$ cat src/rtl/mem_pkg.sv
// Shared MemoryCore port B types and widths.
package mem_pkg;

    localparam int unsigned ADDR_W = 15;
    localparam int unsigned DATA_W = 16;

    typedef enum logic {
        REQ0 = 1'b0,
        REQ1 = 1'b1
    } reqId_t;

    typedef struct packed {
        logic   valid;
        reqId_t id;
    } rdTag_t;

endpackage

$ cat src/rtl/mem_rd_tag_pipe.sv
// Read-tag delay line: tracks which requester owns each in-flight read so
// the returning data can be steered. Depth covers the address register plus
// the RAM read latency.
module mem_rd_tag_pipe
    import mem_pkg::*;
#(
    parameter int unsigned RD_LAT = 1
) (
    input  logic   CLK,
    input  logic   RST,
    input  rdTag_t tagIn,
    output rdTag_t tagOut
);

    localparam int unsigned DEPTH = RD_LAT + 1;

    rdTag_t stage [DEPTH];

    // Shift tags one stage per cycle; reset drops every in-flight tag.
    always_ff @(posedge CLK) begin
        if (RST) begin
            for (int unsigned i = 0; i < DEPTH; i++) begin
                stage[i] <= '0;
            end
        end else begin
            stage[0] <= tagIn;
            for (int unsigned i = 1; i < DEPTH; i++) begin
                stage[i] <= stage[i-1];
            end
        end
    end

    assign tagOut = stage[DEPTH-1];

endmodule

$ cat src/rtl/mem_portb_arbiter.sv
// Round-robin arbiter sharing MemoryCore port B between two requesters,
// with bounded bursts and tagged read-data return.
module mem_portb_arbiter #(
    parameter int unsigned ADDR_W    = mem_pkg::ADDR_W,
    parameter int unsigned DATA_W    = mem_pkg::DATA_W,
    parameter int unsigned RD_LAT    = 1,
    parameter int unsigned MAX_BURST = 4
) (
    input  logic              CLK,
    input  logic              RST,

    input  logic              req0,
    input  logic              we0,
    input  logic [ADDR_W-1:0] addr0,
    input  logic [DATA_W-1:0] wdata0,
    output logic              gnt0,
    output logic              rvalid0,

    input  logic              req1,
    input  logic              we1,
    input  logic [ADDR_W-1:0] addr1,
    input  logic [DATA_W-1:0] wdata1,
    output logic              gnt1,
    output logic              rvalid1,

    output logic [DATA_W-1:0] rdata,

    output logic              mem_we,
    output logic [ADDR_W-1:0] mem_addr,
    output logic [DATA_W-1:0] mem_din,
    input  logic [DATA_W-1:0] mem_dout
);

    import mem_pkg::*;

    localparam int unsigned      CNT_W   = $clog2(MAX_BURST + 1);
    localparam logic [CNT_W-1:0] CNT_MAX = CNT_W'(MAX_BURST);
    localparam logic [CNT_W-1:0] CNT_ONE = CNT_W'(1);

    reqId_t            owner;
    reqId_t            ownerNext;
    logic [CNT_W-1:0]  cnt;
    logic [CNT_W-1:0]  cntNext;
    reqId_t            winner;
    logic              anyGnt;
    logic              winWe;
    logic [ADDR_W-1:0] winAddr;
    logic [DATA_W-1:0] winData;
    rdTag_t            tagIn;
    rdTag_t            tagOut;

    // Pick the winner and compute the next owner/burst count.
    always_comb begin
        winner    = REQ0;
        ownerNext = owner;
        cntNext   = cnt;
        anyGnt    = (req0 || req1) && !RST;

        if (req0 && req1) begin
            // Owner keeps the port until its burst budget is spent.
            if (cnt < CNT_MAX) begin
                winner = owner;
            end else begin
                winner = (owner == REQ0) ? REQ1 : REQ0;
            end
        end else if (req1) begin
            winner = REQ1;
        end

        if (anyGnt) begin
            if (winner == owner) begin
                cntNext = (cnt == CNT_MAX) ? CNT_MAX : cnt + CNT_ONE;
            end else begin
                ownerNext = winner;
                cntNext   = CNT_ONE;
            end
        end
    end

    // Arbitration state register.
    always_ff @(posedge CLK) begin
        if (RST) begin
            owner <= REQ1;
            cnt   <= CNT_MAX;
        end else begin
            owner <= ownerNext;
            cnt   <= cntNext;
        end
    end

    assign gnt0 = anyGnt && (winner == REQ0);
    assign gnt1 = anyGnt && (winner == REQ1);

    assign winWe   = (winner == REQ1) ? we1    : we0;
    assign winAddr = (winner == REQ1) ? addr1  : addr0;
    assign winData = (winner == REQ1) ? wdata1 : wdata0;

    // Port B pin registers; address/data hold when idle so only we drops.
    always_ff @(posedge CLK) begin
        if (RST) begin
            mem_we   <= 1'b0;
            mem_addr <= '0;
            mem_din  <= '0;
        end else if (anyGnt) begin
            mem_we   <= winWe;
            mem_addr <= winAddr;
            mem_din  <= winData;
        end else begin
            mem_we   <= 1'b0;
        end
    end

    assign tagIn = '{valid: anyGnt && !winWe, id: winner};

    mem_rd_tag_pipe #(
        .RD_LAT (RD_LAT)
    ) u_tagPipe (
        .CLK    (CLK),
        .RST    (RST),
        .tagIn  (tagIn),
        .tagOut (tagOut)
    );

    // Steer the returning read to its issuer; nothing returns during reset.
    assign rvalid0 = tagOut.valid && (tagOut.id == REQ0) && !RST;
    assign rvalid1 = tagOut.valid && (tagOut.id == REQ1) && !RST;
    assign rdata   = mem_dout;

endmodule

$ cat config.mk
export PLATFORM = asap7
export DESIGN_NAME = mem_portb_arbiter
export DESIGN_NICKNAME = d
export VERILOG_FILES = /design/src/rtl/mem_pkg.sv /design/src/rtl/mem_rd_tag_pipe.sv /design/src/rtl/mem_portb_arbiter.sv
export SDC_FILE = /design/constraint.sdc
export NUM_CORES = 1
export LEC_CHECK = 0
export BUFFER_PORTS_ARGS = -buffer_cell BUFx2_ASAP7_75t_R
export CAP_MARGIN = 20
export CORE_MARGIN = 0.5
export CORE_UTILIZATION = 54
export CORNER = TC
export CTS_CLUSTER_DIAMETER = 25
export DETAILED_ROUTE_END_ITERATION = 7
export PLACE_DENSITY = 0.92
export SYNTH_ARGS = -nofsm -noshare
export SYNTH_HDL_FRONTEND = slang
export SYNTH_SLANG_ARGS = --single-unit
$ cat constraint.sdc
# times in ps, capacitances in fF
create_clock -name CLK -period 470 [get_ports CLK]
set_input_delay 47 -clock CLK [delete_from_list [all_inputs] [get_ports CLK]]
set_output_delay 47 -clock CLK [all_outputs]
set_load 5 [all_outputs]
== Yosys cells after proc, flatten, opt, wreduce, memory -nomap -nowiden ==
Memories as Yosys holds them, arrays and structs flattened.
Cells that the tools add are included.
Operators by class
  add/sub/neg operators: 1
  order comparisons: 1
  equality and inequality tests: 2
  reductions and logical operators: 14
  bitwise operators: 6
  muxes and demuxes: 14
Operators with widths (count)
  two-way mux 16 bit: 1
  two-way mux 15 bit: 1
  logical AND 1 bit: 9
  two-way mux 1 bit: 8
  two-way mux 3 bit: 2
  two-way mux 2 bit: 2
  NOT 1 bit: 4
  adder 3 x 1 -> 3 bit, second input constant: 1
  == test 3 bit, second input constant: 1
  less-than comparator 3 bit, second input constant: 1
  zero test 1 bit: 2
  bitwise OR 1 bit: 2
  AND reduction 2 bit: 1
  OR reduction 2 bit: 1
  == test 1 bit: 1
  logical OR 1 bit: 1
Word-level totals
  logic and storage cells: 44
  RAM bits: 4
  register bits: 36
  memories kept: 1
  input bits: 84
Memories
  u_tagPipe.stage: depth 2, width 2, read ports 2, clocked after Yosys merged registers in 0, wr ports 2, RTL line mem_rd_tag_pipe.sv:17  | rdTag_t stage [DEPTH];

== Logic depth before layout (Yosys ltp) ==
Gate-level depths: netlist of the first run.
  word-level depth: 7
  mapped depth: 6

== By module ==
Synthesis of the first run repeated with hierarchy kept, for this count alone.
Second synthesis, totals
  cell total of the unflattened synthesis: 188
  area total of the unflattened synthesis: 26.390 sq um
Modules (own cells, without submodules)
  mem_portb_arbiter: cells each 175, sequential area each 10.498 sq um, area an instance 24.465 sq um, times used 1
  mem_rd_tag_pipe: cells each 13, sequential area each 1.166 sq um, area an instance 1.925 sq um, times used 1

== Worst setup path before layout of the first run ==
Ideal clock, no wire load.
  path type: reg-to-output
  start: reg owner
  end: out gnt0
  path slack: 239.5 ps
  data arrival time: 183.5 ps
  stages on the path, launching flop included: 4
  path buffers: 0
  data required time: 423.0 ps
  path through: DFFHQNx1 XNOR2x2 AO21x1 AND3x1
On the way
  word-level cells in the longest chain between the ends: 5
Ends and longest elaborated chain
  start: declaration: RTL line mem_portb_arbiter.sv:40  | reqId_t owner;
  start signal: assignment: RTL line mem_portb_arbiter.sv:86  | owner <= ownerNext;
  two-way mux 1 bit: RTL line mem_portb_arbiter.sv:64  | winner = (owner == REQ0) ? REQ1 : REQ0;
  two-way mux 1 bit (*): RTL line mem_portb_arbiter.sv:61  | if (cnt < CNT_MAX) begin
  two-way mux 1 bit (*): RTL line mem_portb_arbiter.sv:59  | if (req0 && req1) begin
  NOT 1 bit (*): RTL line mem_portb_arbiter.sv:91  | assign gnt0 = anyGnt && (winner == REQ0);
  logical AND 1 bit (*): RTL line mem_portb_arbiter.sv:91
  end: declaration: RTL line mem_portb_arbiter.sv:16  | output logic gnt0,
Every way passes the cells marked *; elsewhere a longest branch is shown, timed or not.

== Worst setup path after layout of the first run ==
Same ends and word-level chain as after synthesis.

==> metrics.md, run 1 <==
| Metric | Value |
|---|---|
| M2 wire length | `305 µm` |
| Int Pwr | `181 µW` |
| Synth Area per Inst | `~0.11 µm²` |
| Clock tree sinks | `40` |
| CTS root buf | `BUFx2_ASAP7_75t_R` |
| Wire per inst | `between 1.5 and 2 µm` |
| Die Area | `92.9 µm²` |
| Via total after detailed routing | `3623` |
| Worst-Margin Slew | `185 ps` |
| Total net switching power | `between 90 and 100 µW` |
| Routed Wire Length | `between 900 and 1000 µm` |
| RSZ-0062 raised after global routing | `false` |
| Number of distinct library cell variants in the gate-level netlist after synthesis | `29` |
| Crit path capture type | `output port` |
| CP Launch Type | `flop` |
| Maximum number of pins on one net before global-route repair | `57` |
| FMAX | `2.72 GHz` |
| Leading cell type by number of instances after synthesis | `OR3x1_ASAP7_75t_R` |
| Final antenna diode count | `0` |
| Setup TNS | `0 ps` |
| I/O pins | `about 140` |
| Number of global-route vias before repair | `3446` |
| Share of synthesized area occupied by flip-flops and latches | `0.289` |
| M4 wire length | `113 µm` |
| Crit path buffers/inverters | `1` |
| Number of buffers inserted by hold repair at cts | `0` |
| Overall fraction of global-route tracks in use | `0.121` |
| CTS Buffer Depth | `2` |
| Width of the chip | `approximately 9.6 µm` |
| Weighted congestion at the end of routability-driven global placement | `0.539` |
| Power share of the clock group | `0.187` |
| Post-place instance area | `45.3 µm²` |
| Number of failing setup endpoints in the final timing report | `0` |
| Height of the die | `9.64 µm` |
| Share of total power in combinational logic | `0.388` |
| Worst setup skew after layout | `5.20 ps` |
| Share of the synthesized area in the top cell type | `0.289` |
| CP top delay family | `XOR/XNOR gates` |
| Post-route DRC violation count | `0` |
| Warnings from Yosys | `1` |
| Final #Nets | `503` |
| Gr ovfl total | `0` |
| CORE AREA | `71.9 µm²` |
| Global-route wire length before repair | `1440 µm` |
| Post-CTS Setup Inserts | `0` |
| Critical Path, Cell by Cell | `XNOR2x2 -> AO21x1 -> AND3x1 -> BUFx2` |
| Count of antenna-violating nets left after detailed routing | `0` |
| Clock tree from TritonCTS | `done` |
| Top FF cell, synth | `DFFHQNx1_ASAP7_75t_R` |
| Final Slew Violations | `0` |
| Synthesized Nets | `440` |
| Flops & latches, synth | `40` |
| Pre-antenna DRT Iters | `4` |
| Slowest cell on the critical path | `XNOR2x2_ASAP7_75t_R` |
| List of most frequent post-synthesis cells | `OR3x1_ASAP7_75t_R, DFFHQNx1_ASAP7_75t_R, INVx1_ASAP7_75t_R, BUFx2_ASAP7_75t_R, OA211x2_ASAP7_75t_R` |
| Cell area after technology mapping | `40.3 µm²` |
| IR drop worst, VDD | `roughly 1700 µV` |
| Final Hold Viols | `0` |
| Proportion of power drawn by flip-flops and latches | `0.425` |
| Data arrival time at the worst-slack endpoint | `321 ps` |
| Row count | `31` |
| Part of the cycle the worst path needs | `0.782` |
| Worst min-delay path class | `primary input to flop` |
| Starting utilization of the core area | `0.561` |
| Final critical-path required period | `roughly 370 ps` |
| Cell types with the largest area share after synthesis | `DFFHQNx1_ASAP7_75t_R, OR3x1_ASAP7_75t_R, OA211x2_ASAP7_75t_R, BUFx2_ASAP7_75t_R, AND4x2_ASAP7_75t_R` |
| Switching Fraction | `0.350` |
| Post-DP HPWL | `631 µm` |
| Lkg Pwr | `0.0364 µW` |
| Number of CTS-inserted buffers | `5` |
| CP required | `roughly 420 ps` |
| Worst-path maximum fanout | `32` |
| Clk pin slew, worst setup/hold paths | `34 ps` |
| # H-tree levels | `2` |
| Layout cell share with drive strength beyond 1 | `0.436` |
| Count of routing violations after the opening detailed-route iteration | `73` |
| Signed area change from the synthesized netlist to the final layout | `13.8%` |
| Later-pin clock latency in the skew report | `54 ps` |
| Input/output buffers | `103` |
| Power density relative to cell area | `a little over 6000 nW/µm²` |
| Routed M3 length | `449 µm` |
| Final worst hold slack | `between 15 and 20 ps` |
| Filler cells | `roughly 430` |
| Final std cell area, no fill | `45.9 µm²` |
| Total of cells resized after clock tree synthesis | `0` |
| Vias per cell | `between 7 and 8` |
| Number of cells produced by synthesis | `356` |
| Async set-or-reset flop fraction in the synthesized netlist | `0` |
| Max stage delay on crit path | `82 ps` |
| Fraction of the core area covered by cells at the end of the flow | `0.638` |
| Count of max-cap constraint violations | `0` |
| Category of the critical setup timing path | `flop to output port` |
| Slew margin rel. | `0.423` |
| Outcome | `finished, final reports clean` |
| Library cell with the largest summed area after synthesis | `DFFHQNx1_ASAP7_75t_R` |
cell families after synthesis:
logic type | synth area share
compound gates | 0.119
xor+xnor | 0.00795
buf+inv | 0.162
flops | 0.289
simple gates | 0.422
per-stage QoR:
stage	std cells	setup WS [ps]	power (µW)
2_1_floorplan	356	240	215
3_3_place_gp	474	157	228
6_report	482	102	278
4_1_cts	482	103	278
3_5_place_dp	474	156	230
5_1_grt	482	90.4	285
flip-flops by register name, summed over array words and instances (netlist names):
signal,flops
u_tagPipe.stage,4
cnt,3
mem_we,1
mem_din,16
owner,1
mem_addr,15
routing by layer:
metal,global-route usage,up-vias,share of wire
M1,-,1375,-
M6,0.000758,0,0
M7,0,-,0
M5,0.0387,4,0.045
M3,0.250,325,0.49
M2,0.264,1842,0.34
M4,0.0336,77,0.12
final cells by class:
class	count	area, µm²	area share
flip-flops and latches	40	11.7	0.254
well taps	62	1.81	0.0394
multi-input cells	224	22.1	0.482
inverters	42	1.88	0.0410
repair buffers	106	7.77	0.169
clock buffers	8	0.627	0.0137
final timing paths:
check / slack [ps] / cells past startpoint / to / start
setup / recovery: 102 / 4 / gnt0 / owner
hold / removal: 18 / 2 / u_tagPipe.stage[0][3] / RST
setup reg to reg: 196 / 4 / mem_we / owner
hold reg to reg: 48 / 1 / u_tagPipe.stage[0][2] / u_tagPipe.stage[0][0]
cell usage in the layout (no fill, tap or decap), types with 6 or more instances in the layout:
cell type             count
BUFx2_ASAP7_75t_R       110
NOR2x1_ASAP7_75t_R        6
NAND2x1_ASAP7_75t_R       8
AND4x2_ASAP7_75t_R       21
AND4x1_ASAP7_75t_R       11
INVx1_ASAP7_75t_R        39
AND3x1_ASAP7_75t_R        6
DFFHQNx1_ASAP7_75t_R     40
OR3x1_ASAP7_75t_R       119
OA211x2_ASAP7_75t_R      34
power groups by stage:
| stage | clock (µW) | combinational (µW) | sequential [µW] |
|---|---|---|---|
| after global routing | 54.7 | 112 | 119 |
| after CTS | 52.3 | 108 | 118 |
| after detailed placement | 0 | 107 | 122 |
| after floorplan | 0 | 93.1 | 122 |
| final | 52.1 | 108 | 118 |
| after global placement | 0 | 106 | 122 |
(Power assumes the default switching activity.)
==> inputs of run 2 (changes only) <==
--- a/config.mk
+++ b/config.mk
@@ -5,14 +5,15 @@
 export SDC_FILE = /design/constraint.sdc
 export NUM_CORES = 1
 export LEC_CHECK = 0
+export ABC_AREA = 1
 export BUFFER_PORTS_ARGS = -buffer_cell BUFx2_ASAP7_75t_R
 export CAP_MARGIN = 20
 export CORE_MARGIN = 0.5
-export CORE_UTILIZATION = 54
+export CORE_UTILIZATION = 42
 export CORNER = TC
 export CTS_CLUSTER_DIAMETER = 25
 export DETAILED_ROUTE_END_ITERATION = 7
-export PLACE_DENSITY = 0.92
+export PLACE_DENSITY = 0.82
 export SYNTH_ARGS = -nofsm -noshare
 export SYNTH_HDL_FRONTEND = slang
 export SYNTH_SLANG_ARGS = --single-unit
==> constraint.sdc (replaced) <==
# times in ps, capacitances in fF
create_clock -name CLK -period 305 [get_ports CLK]
set_input_delay 30.5 -clock CLK [delete_from_list [all_inputs] [get_ports CLK]]
set_output_delay 30.5 -clock CLK [all_outputs]
set_load 5 [all_outputs]
==> run 2 against run 1 <==
Against the previous run:
- core utilization is 3.2 points lower
- sequential power rose by 51%
- clock power increased by 50%
==> metrics.md, run 2 <==
| Metric | Value |
|---|---|
| Total of cells resized after clock tree synthesis | `0 (unchanged)` |
| Library cell with the largest summed area after synthesis | `DFFHQNx1_ASAP7_75t_R (unchanged)` |
| Total net switching power | `147 µW (was 97.4 µW)` |
| # H-tree levels | `2 (unchanged)` |
| Gr ovfl total | `0 (unchanged)` |
| Top FF cell, synth | `DFFHQNx1_ASAP7_75t_R (unchanged)` |
| Most common library cell in the layout ignoring fill and taps | `BUFx2_ASAP7_75t_R (was OR3x1_ASAP7_75t_R)` |
| Top flop regs | `mem_din x16, mem_addr x15, u_tagPipe.stage x4 (unchanged)` |
| Final antenna diode count | `0 (unchanged)` |
| Async set-or-reset flop fraction in the synthesized netlist | `0 (unchanged)` |
| Leading cell type by number of instances after synthesis | `OAI21x1_ASAP7_75t_R (was OR3x1_ASAP7_75t_R)` |
| Synth Area per Inst | `0.119 µm² (was 0.113 µm²)` |
| Final critical-path required period | `294 ps` |
| Worst Hold Path EP | `u_tagPipe.stage[0][1] (was u_tagPipe.stage[0][3])` |
| CP Launch Type | `flop (unchanged)` |
| Post-route DRC violation count | `0 (unchanged)` |
| Count of max-cap constraint violations | `0 (unchanged)` |
| Warnings from Yosys | `1 (unchanged)` |
| Final #Nets | `516 (was 503)` |
| Fraction of the mapped netlist area in adder cells | `0 (unchanged)` |
| Lkg Pwr | `0.0371 µW (was 0.0364 µW)` |
| List of most frequent post-synthesis cells | `OAI21x1_ASAP7_75t_R, INVx1_ASAP7_75t_R, DFFHQNx1_ASAP7_75t_R, NAND2x1_ASAP7_75t_R, NOR2x1_ASAP7_75t_R (was OR3x1_ASAP7_75t_R, DFFHQNx1_ASAP7_75t_R, INVx1_ASAP7_75t_R, BUFx2_ASAP7_75t_R, OA211x2_ASAP7_75t_R)` |
| Clock tree sinks | `40 (unchanged)` |
| Count of routing violations after the opening detailed-route iteration | `38 (was 73)` |
| Layout cell share with drive strength beyond 1 | `0.449 (was 0.436)` |
| Share of the synthesized area in the top cell type | `0.355 (was 0.289)` |
| Number of failing setup endpoints in the final timing report | `0 (unchanged)` |
| Cell count of the worst reg-to-reg path | `9 (was 4)` |
| Setup TNS | `0 ps (unchanged)` |
| Worst min-delay path class | `primary input to flop (unchanged)` |
| Wire per inst | `1.45 µm (was 1.89 µm)` |
| Clock tree from TritonCTS | `done (unchanged)` |
| Worst-path maximum fanout | `5 (was 32)` |
| Starting utilization of the core area | `0.433 (was 0.561)` |
| CORE AREA | `76.0 µm² (was 71.9 µm²)` |
| Power share of the clock group | `0.189 (was 0.187)` |
| CP required | `275 ps (was 423 ps)` |
| Cell types with the largest area share after synthesis | `DFFHQNx1_ASAP7_75t_R, OAI21x1_ASAP7_75t_R, NAND2x1_ASAP7_75t_R, NOR2x1_ASAP7_75t_R, AOI21x1_ASAP7_75t_R (was DFFHQNx1_ASAP7_75t_R, OR3x1_ASAP7_75t_R, OA211x2_ASAP7_75t_R, BUFx2_ASAP7_75t_R, AND4x2_ASAP7_75t_R)` |
| Vias per cell | `5.62 (was 7.52)` |
| Fraction of synthesized cell area in xor and xnor cells | `0.00975 (was 0.00795)` |
| Max FFs per register | `16 (unchanged)` |
| Int Pwr | `267 µW (was 181 µW)` |
| Number of global-route vias before repair | `2906 (was 3446)` |
| Reg2Reg Launch Point | `cnt[2] (was owner)` |
| Signed area change from the synthesized netlist to the final layout | `40.2% (was 13.8%)` |
| Power density relative to cell area | `8970 nW/µm² (was 6060 nW/µm²)` |
| Routed Wire Length | `717 µm (was 910 µm)` |
| Commonest cells after routing, fill and taps aside | `BUFx2_ASAP7_75t_R, OAI21x1_ASAP7_75t_R, INVx1_ASAP7_75t_R, DFFHQNx1_ASAP7_75t_R, NAND2x1_ASAP7_75t_R (was OR3x1_ASAP7_75t_R, BUFx2_ASAP7_75t_R, DFFHQNx1_ASAP7_75t_R, INVx1_ASAP7_75t_R, OA211x2_ASAP7_75t_R)` |
| CTS root buf | `BUFx2_ASAP7_75t_R (unchanged)` |
| Register ranked first by flip-flop count | `mem_din (unchanged)` |
| Reg-to-Reg End | `mem_din[11] (was mem_we)` |
| R2R setup slack | `29 ps (was 196 ps)` |
| Maximum number of pins on one net before global-route repair | `25 (was 57)` |
| Category of the critical setup timing path | `flop to output port (unchanged)` |
| Data arrival time at the worst-slack endpoint | `264 ps (was 321 ps)` |
| FMAX | `3.40 GHz` |
| Crit path capture type | `output port (unchanged)` |
| Hold Path Stages | `4 (was 2)` |
| Number of cells produced by synthesis | `277 (was 356)` |
| Share of synthesized area occupied by flip-flops and latches | `0.355 (was 0.289)` |
| Synthesized-area fraction occupied by ao, oa, aoi and oai cells | `0.282 (was 0.119)` |
| CTS Buffer Depth | `2 (unchanged)` |
| Synthesized Nets | `361 (was 440)` |
| Row count | `32 (was 31)` |
| Height of the die | `9.85 µm (was 9.64 µm)` |
| Worst-Margin Slew | `138 ps (was 185 ps)` |
| Number of distinct library cell variants in the gate-level netlist after synthesis | `19 (was 29)` |
| Overall fraction of global-route tracks in use | `0.0961 (was 0.121)` |
| Fraction of the mapped netlist area in simple logic gates | `0.216 (was 0.422)` |
| Outcome | `finished, final reports clean (unchanged)` |
| Clk pin slew, worst setup/hold paths | `38 ps (was 34 ps)` |
| Global-route wire length before repair | `1230 µm (was 1440 µm)` |
| I/O pins | `136 (unchanged)` |
| RSZ-0062 raised after global routing | `false (unchanged)` |
| Cell area after technology mapping | `32.9 µm² (was 40.3 µm²)` |
| Pre-antenna DRT Iters | `2 (was 4)` |
| Main combinational cell family by area after synthesis | `compound AO/OA/AOI/OAI gates (was simple AND/OR/NAND/NOR gates)` |
| Proportion of power drawn by flip-flops and latches | `0.431 (was 0.425)` |
| Count of antenna-violating nets left after detailed routing | `0 (unchanged)` |
| Input/output buffers | `103 (unchanged)` |
| Slew margin rel. | `0.567 (was 0.423)` |
| Final Hold Viols | `0 (unchanged)` |
| Switching Fraction | `0.355 (was 0.350)` |
| Final worst hold slack | `3.77 ps (was 18.0 ps)` |
| Via total after detailed routing | `2786 (was 3623)` |
| Share of total power in combinational logic | `0.379 (was 0.388)` |
| Hold path startpoint | `we0 (was RST)` |
| Worst setup skew after layout | `5.47 ps (was 5.20 ps)` |
| Die Area | `97.0 µm² (was 92.9 µm²)` |
| Final Slew Violations | `0 (unchanged)` |
| IR drop worst, VDD | `2710 µV (was 1740 µV)` |
| Post-DP HPWL | `519 µm (was 631 µm)` |
| Width of the chip | `9.85 µm (was 9.64 µm)` |
| Flops & latches, synth | `40 (unchanged)` |
| Number of CTS-inserted buffers | `5 (unchanged)` |
| Later-pin clock latency in the skew report | `54 ps (about the same)` |
| Part of the cycle the worst path needs | `0.965` |
| Weighted congestion at the end of routability-driven global placement | `0.550 (was 0.539)` |
## run 2: changes by cell type after synthesis, moves of 7 or more
cell | before | now
OA211x2_ASAP7_75t_R | 34 | 1
OR3x1_ASAP7_75t_R | 119 | 0
AND4x2_ASAP7_75t_R | 21 | 0
AOI21x1_ASAP7_75t_R | 0 | 21
OAI21x1_ASAP7_75t_R | 0 | 50
NAND2x1_ASAP7_75t_R | 8 | 36
AND4x1_ASAP7_75t_R | 11 | 0
BUFx2_ASAP7_75t_R | 37 | 18
NOR2x1_ASAP7_75t_R | 6 | 35
AO21x1_ASAP7_75t_R | 3 | 10
## run 2: area by class of cell
| cell class | instances | area [µm²] |
|---|---|---|
| flip-flops and latches | 40 | 11.7 |
| repair buffers | 177 | 13.3 |
| inverters | 45 | 2.03 |
| fillers | 417 | 29.9 |
| multi-input cells | 163 | 16.7 |
| well taps | 64 | 1.87 |
| clock buffers | 7 | 0.598 |
## run 2: per-layer routing
layer / up-vias / track usage / wire, µm
M7: - / 0 / 0
M6: 0 / 0.000694 / 0
M5: 2 / 0.0273 / 27
M4: 74 / 0.0421 / 88
M3: 187 / 0.201 / 353
M2: 1371 / 0.196 / 247
M1: 1152 / - / -
## run 2: metrics by stage
| step | total power [µW] | setup WS, ps | utilization | area, µm² | std cells |
|---|---|---|---|---|---|
| detailed placement | 320 | 48.1 | 0.534 | 40.6 | 423 |
| finish | 413 | 10.6 | 0.606 | 46.1 | 496 |
| global placement | 319 | 54.0 | 0.534 | 40.6 | 423 |
| CTS | 412 | 7.19 | 0.603 | 45.8 | 493 |
| global route | 426 | 0.0490 | 0.606 | 46.1 | 496 |
| floorplan | 292 | 59.3 | - | 32.9 | 277 |
## run 2: critical path, cell delays in order (launching register included)
cell and delay [ps]:
DFFHQNx1_ASAP7_75t_R 77, XNOR2x2_ASAP7_75t_R 43, AOI21x1_ASAP7_75t_R 30, NOR2x1_ASAP7_75t_R 25, BUFx2_ASAP7_75t_R 34
## run 2: what timing repair did
| action | 4_1_cts | 5_1_grt |
|---|---|---|
| pin swaps | 1 | 0 |
| hold buffers | 62 | 0 |
| endpoints found under the setup margin | 1 | 1 |
| setup buffers | 1 | 3 |
| endpoints found under the hold margin | 31 | 0 |
## run 2: how the worst max path moves through the flow
stage                from          end  slack [ps]
floorplan           owner         gnt1          59
global placement    owner  mem_din[14]          54
detailed placement  owner  mem_din[11]          48
CTS                 owner         gnt0           7
global route        owner         gnt0        0.05
finish              owner         gnt0          11
## run 2: cell families (layout without fill, tap and decap cells)
| family | after synthesis | in the layout |
|---|---|---|
| compound gates | 82 | 82 |
| simple gates | 79 | 79 |
| buf+inv | 74 | 229 |
| flops | 40 | 40 |
| xor+xnor | 2 | 2 |
## run 2: power groups by stage
stage	logic, µW	registers (µW)	clock network [µW]
floorplan	107	185	0
global placement	134	185	0
detailed placement	135	185	0
CTS	154	179	79.3
global route	164	179	83.6
finish	157	178	78.3
==> inputs of run 3 (changes only) <==
--- a/config.mk
+++ b/config.mk
@@ -8,12 +8,14 @@
 export ABC_AREA = 1
 export BUFFER_PORTS_ARGS = -buffer_cell BUFx2_ASAP7_75t_R
 export CAP_MARGIN = 20
+export CELL_PAD_IN_SITES_DETAIL_PLACEMENT = 0
+export CELL_PAD_IN_SITES_GLOBAL_PLACEMENT = 1
 export CORE_MARGIN = 0.5
-export CORE_UTILIZATION = 42
+export CORE_UTILIZATION = 31
 export CORNER = TC
 export CTS_CLUSTER_DIAMETER = 25
 export DETAILED_ROUTE_END_ITERATION = 7
-export PLACE_DENSITY = 0.82
+export PLACE_DENSITY = 0.83
 export SYNTH_ARGS = -nofsm -noshare
 export SYNTH_HDL_FRONTEND = slang
 export SYNTH_SLANG_ARGS = --single-unit
==> run 3 against run 2 <==
Against the previous run:
- clock skew decreased by 1.7 ps
- core utilization down 17 points
- total power decreased by 0.92%
- die area increased by 32%
- critical path depth grew 1
- non-clock buffer count down 3
- maximum frequency rose by 4.2%
- worst hold slack improved by 0.83 ps
- critical endpoint is now gnt1
==> metrics.md, run 3 (synthesis results as in run 2) <==
| Metric | Value |
|---|---|
| Outcome | `finished, final reports clean (unchanged)` |
| Weighted congestion at the end of routability-driven global placement | `0.529 (was 0.550)` |
| Post-CTS Setup Inserts | `0 (was 1)` |
| FMAX | `3.54 GHz (was 3.40 GHz)` |
| Height of the die | `11.3 µm (was 9.85 µm)` |
| Overall fraction of global-route tracks in use | `0.0719 (was 0.0961)` |
| CP required | `275 ps (about the same)` |
| Worst-path maximum fanout | `6 (was 5)` |
| Number of CTS-inserted buffers | `5 (unchanged)` |
| M4 wire length | `77 µm (was 88 µm)` |
| Number of global-route vias before repair | `2823 (was 2906)` |
| RSZ-0062 raised after global routing | `false (unchanged)` |
| Width of the chip | `11.3 µm (was 9.85 µm)` |
| Global-route wire length before repair | `1180 µm (was 1230 µm)` |
| Post-route DRC violation count | `0 (unchanged)` |
| I/O pins | `136 (unchanged)` |
| Worst setup skew after layout | `3.78 ps (was 5.47 ps)` |
| Count of max-cap constraint violations | `0 (unchanged)` |
| Clk pin slew, worst setup/hold paths | `36 ps (was 38 ps)` |
| Clock tree from TritonCTS | `done (unchanged)` |
| Max stage delay on crit path | `78 ps (was 77 ps)` |
| Count of routing violations after the opening detailed-route iteration | `16 (was 38)` |
| CTS root buf | `BUFx2_ASAP7_75t_R (unchanged)` |
| CORE AREA | `105 µm² (was 76.0 µm²)` |
| Gr ovfl total | `0 (unchanged)` |
| Number of buffers inserted by hold repair at cts | `62 (unchanged)` |
| Footprint of the multi-input gates | `16.7 µm² (unchanged)` |
| Lkg Pwr | `0.0365 µW (was 0.0371 µW)` |
| R2R setup slack | `39 ps (was 29 ps)` |
| Number of failing setup endpoints in the final timing report | `0 (unchanged)` |
| Post-DP HPWL | `511 µm (was 519 µm)` |
| Most common library cell in the layout ignoring fill and taps | `BUFx2_ASAP7_75t_R (unchanged)` |
| Final #Nets | `513 (was 516)` |
| Wire per inst | `1.41 µm (was 1.45 µm)` |
| Row count | `38 (was 32)` |
| Power density relative to cell area | `8900 nW/µm² (was 8970 nW/µm²)` |
| Part of the cycle the worst path needs | `0.926 (was 0.965)` |
| Final Slew Violations | `0 (unchanged)` |
| Data arrival time at the worst-slack endpoint | `252 ps (was 264 ps)` |
| Via total after detailed routing | `2713 (was 2786)` |
| Starting utilization of the core area | `0.312 (was 0.433)` |
| Signed area change from the synthesized netlist to the final layout | `40.0% (was 40.2%)` |
| Final antenna diode count | `0 (unchanged)` |
| Setup TNS | `0 ps (unchanged)` |
| Die Area | `128 µm² (was 97.0 µm²)` |
| IR drop worst, VDD | `2360 µV (was 2710 µV)` |
| Slew margin rel. | `0.548 (was 0.567)` |
| CP Launch Type | `flop (unchanged)` |
| Register ranked first by flip-flop count | `mem_din (unchanged)` |
| CP most frequent cell | `NOR2x1_ASAP7_75t_R` |
| M2 wire length | `268 µm (was 247 µm)` |
| Max FFs per register | `16 (unchanged)` |
| Pre-antenna DRT Iters | `2 (unchanged)` |
| Slowest cell on the critical path | `DFFHQNx1_ASAP7_75t_R (unchanged)` |
| Worst-Margin Slew | `145 ps (was 138 ps)` |
| Final critical-path required period | `282 ps (was 294 ps)` |
| Filler cells | `572 (was 417)` |
| Crit path capture type | `output port (unchanged)` |
| CTS Buffer Depth | `2 (unchanged)` |
| Top flop regs | `mem_din x16, mem_addr x15, u_tagPipe.stage x4 (unchanged)` |
| Routed M3 length | `334 µm (was 353 µm)` |
| Vias per cell | `5.36 (was 5.62)` |
| Final worst hold slack | `4.60 ps (was 3.77 ps)` |
| Pre-CTS setup slack | `57.6 ps (was 48.1 ps)` |
| Hold Path Stages | `4 (unchanged)` |
| Count of antenna-violating nets left after detailed routing | `0 (unchanged)` |
| Layout cell share with drive strength beyond 1 | `0.447 (was 0.449)` |
| Input/output buffers | `103 (unchanged)` |
| Worst min-delay path class | `primary input to flop (unchanged)` |
| Routed Wire Length | `713 µm (was 717 µm)` |
| Later-pin clock latency in the skew report | `52 ps (was 54 ps)` |
| Footprint of the flip-flops and latches | `11.7 µm² (unchanged)` |
| # H-tree levels | `2 (unchanged)` |
| Critical Path, Cell by Cell | `INVx2 -> NOR2x1 -> OAI21x1 -> NOR2x1 -> BUFx2 (was XNOR2x2 -> AOI21x1 -> NOR2x1 -> BUFx2)` |
| Fin worst setup slack | `22.6 ps (was 10.6 ps)` |
| Total of cells resized after clock tree synthesis | `0 (unchanged)` |
| Commonest cells after routing, fill and taps aside | `BUFx2_ASAP7_75t_R, OAI21x1_ASAP7_75t_R, INVx1_ASAP7_75t_R, DFFHQNx1_ASAP7_75t_R, NAND2x1_ASAP7_75t_R (unchanged)` |
| Category of the critical setup timing path | `flop to output port (unchanged)` |
| Maximum number of pins on one net before global-route repair | `25 (unchanged)` |
| Final Hold Viols | `0 (unchanged)` |
| Cell count of the worst reg-to-reg path | `7 (was 9)` |
| Clock tree sinks | `40 (unchanged)` |
-- run 3: final timing paths --
path | to | startpoint
min reg2reg | u_tagPipe.stage[0][3] | u_tagPipe.stage[0][1]
min | u_tagPipe.stage[0][1] | we1
max reg2reg | mem_addr[9] | owner
max | gnt1 | owner
-- run 3: report_power, final --
| part | total, µW | internal, µW | switching [µW] |
|---|---|---|---|
| clock network | 79.0 | 29.1 | 49.9 |
| registers | 179 | 172 | 6.70 |
| logic | 152 | 62.9 | 89.0 |
| total | 410 | 264 | 146 |
-- run 3: layout make-up --
type                    instances  area share
clock buffers                   8      0.0136
inverters                      45      0.0440
repair buffers                174       0.278
well taps                      76      0.0481
multi-input cells             163       0.363
flip-flops and latches         40       0.253
-- run 3: through the flow --
stage | std cells | cell area, µm² | total power [µW] | utilization
6_report | 506 | 46.0 | 410 | 0.437
2_1_floorplan | 277 | 32.9 | 292 | -
3_5_place_dp | 436 | 40.9 | 320 | 0.389
3_3_place_gp | 436 | 40.9 | 319 | 0.389
4_1_cts | 506 | 46.0 | 413 | 0.437
5_1_grt | 506 | 46.0 | 425 | 0.437
-- run 3: layer usage --
metal,vias to the layer above,track usage,share of wire
M1,1147,-,-
M2,1325,0.152,0.38
M3,172,0.147,0.47
M4,67,0.0268,0.11
M5,2,0.0251,0.046
M6,0,0.000524,0
M7,-,0,0
-- run 3: worst max-delay path: cells and delay by family (launching register included) --
family	cells	cell delay, ps
flops	1	78
simple gates	2	32
buf+inv	2	53
compound gates	1	35
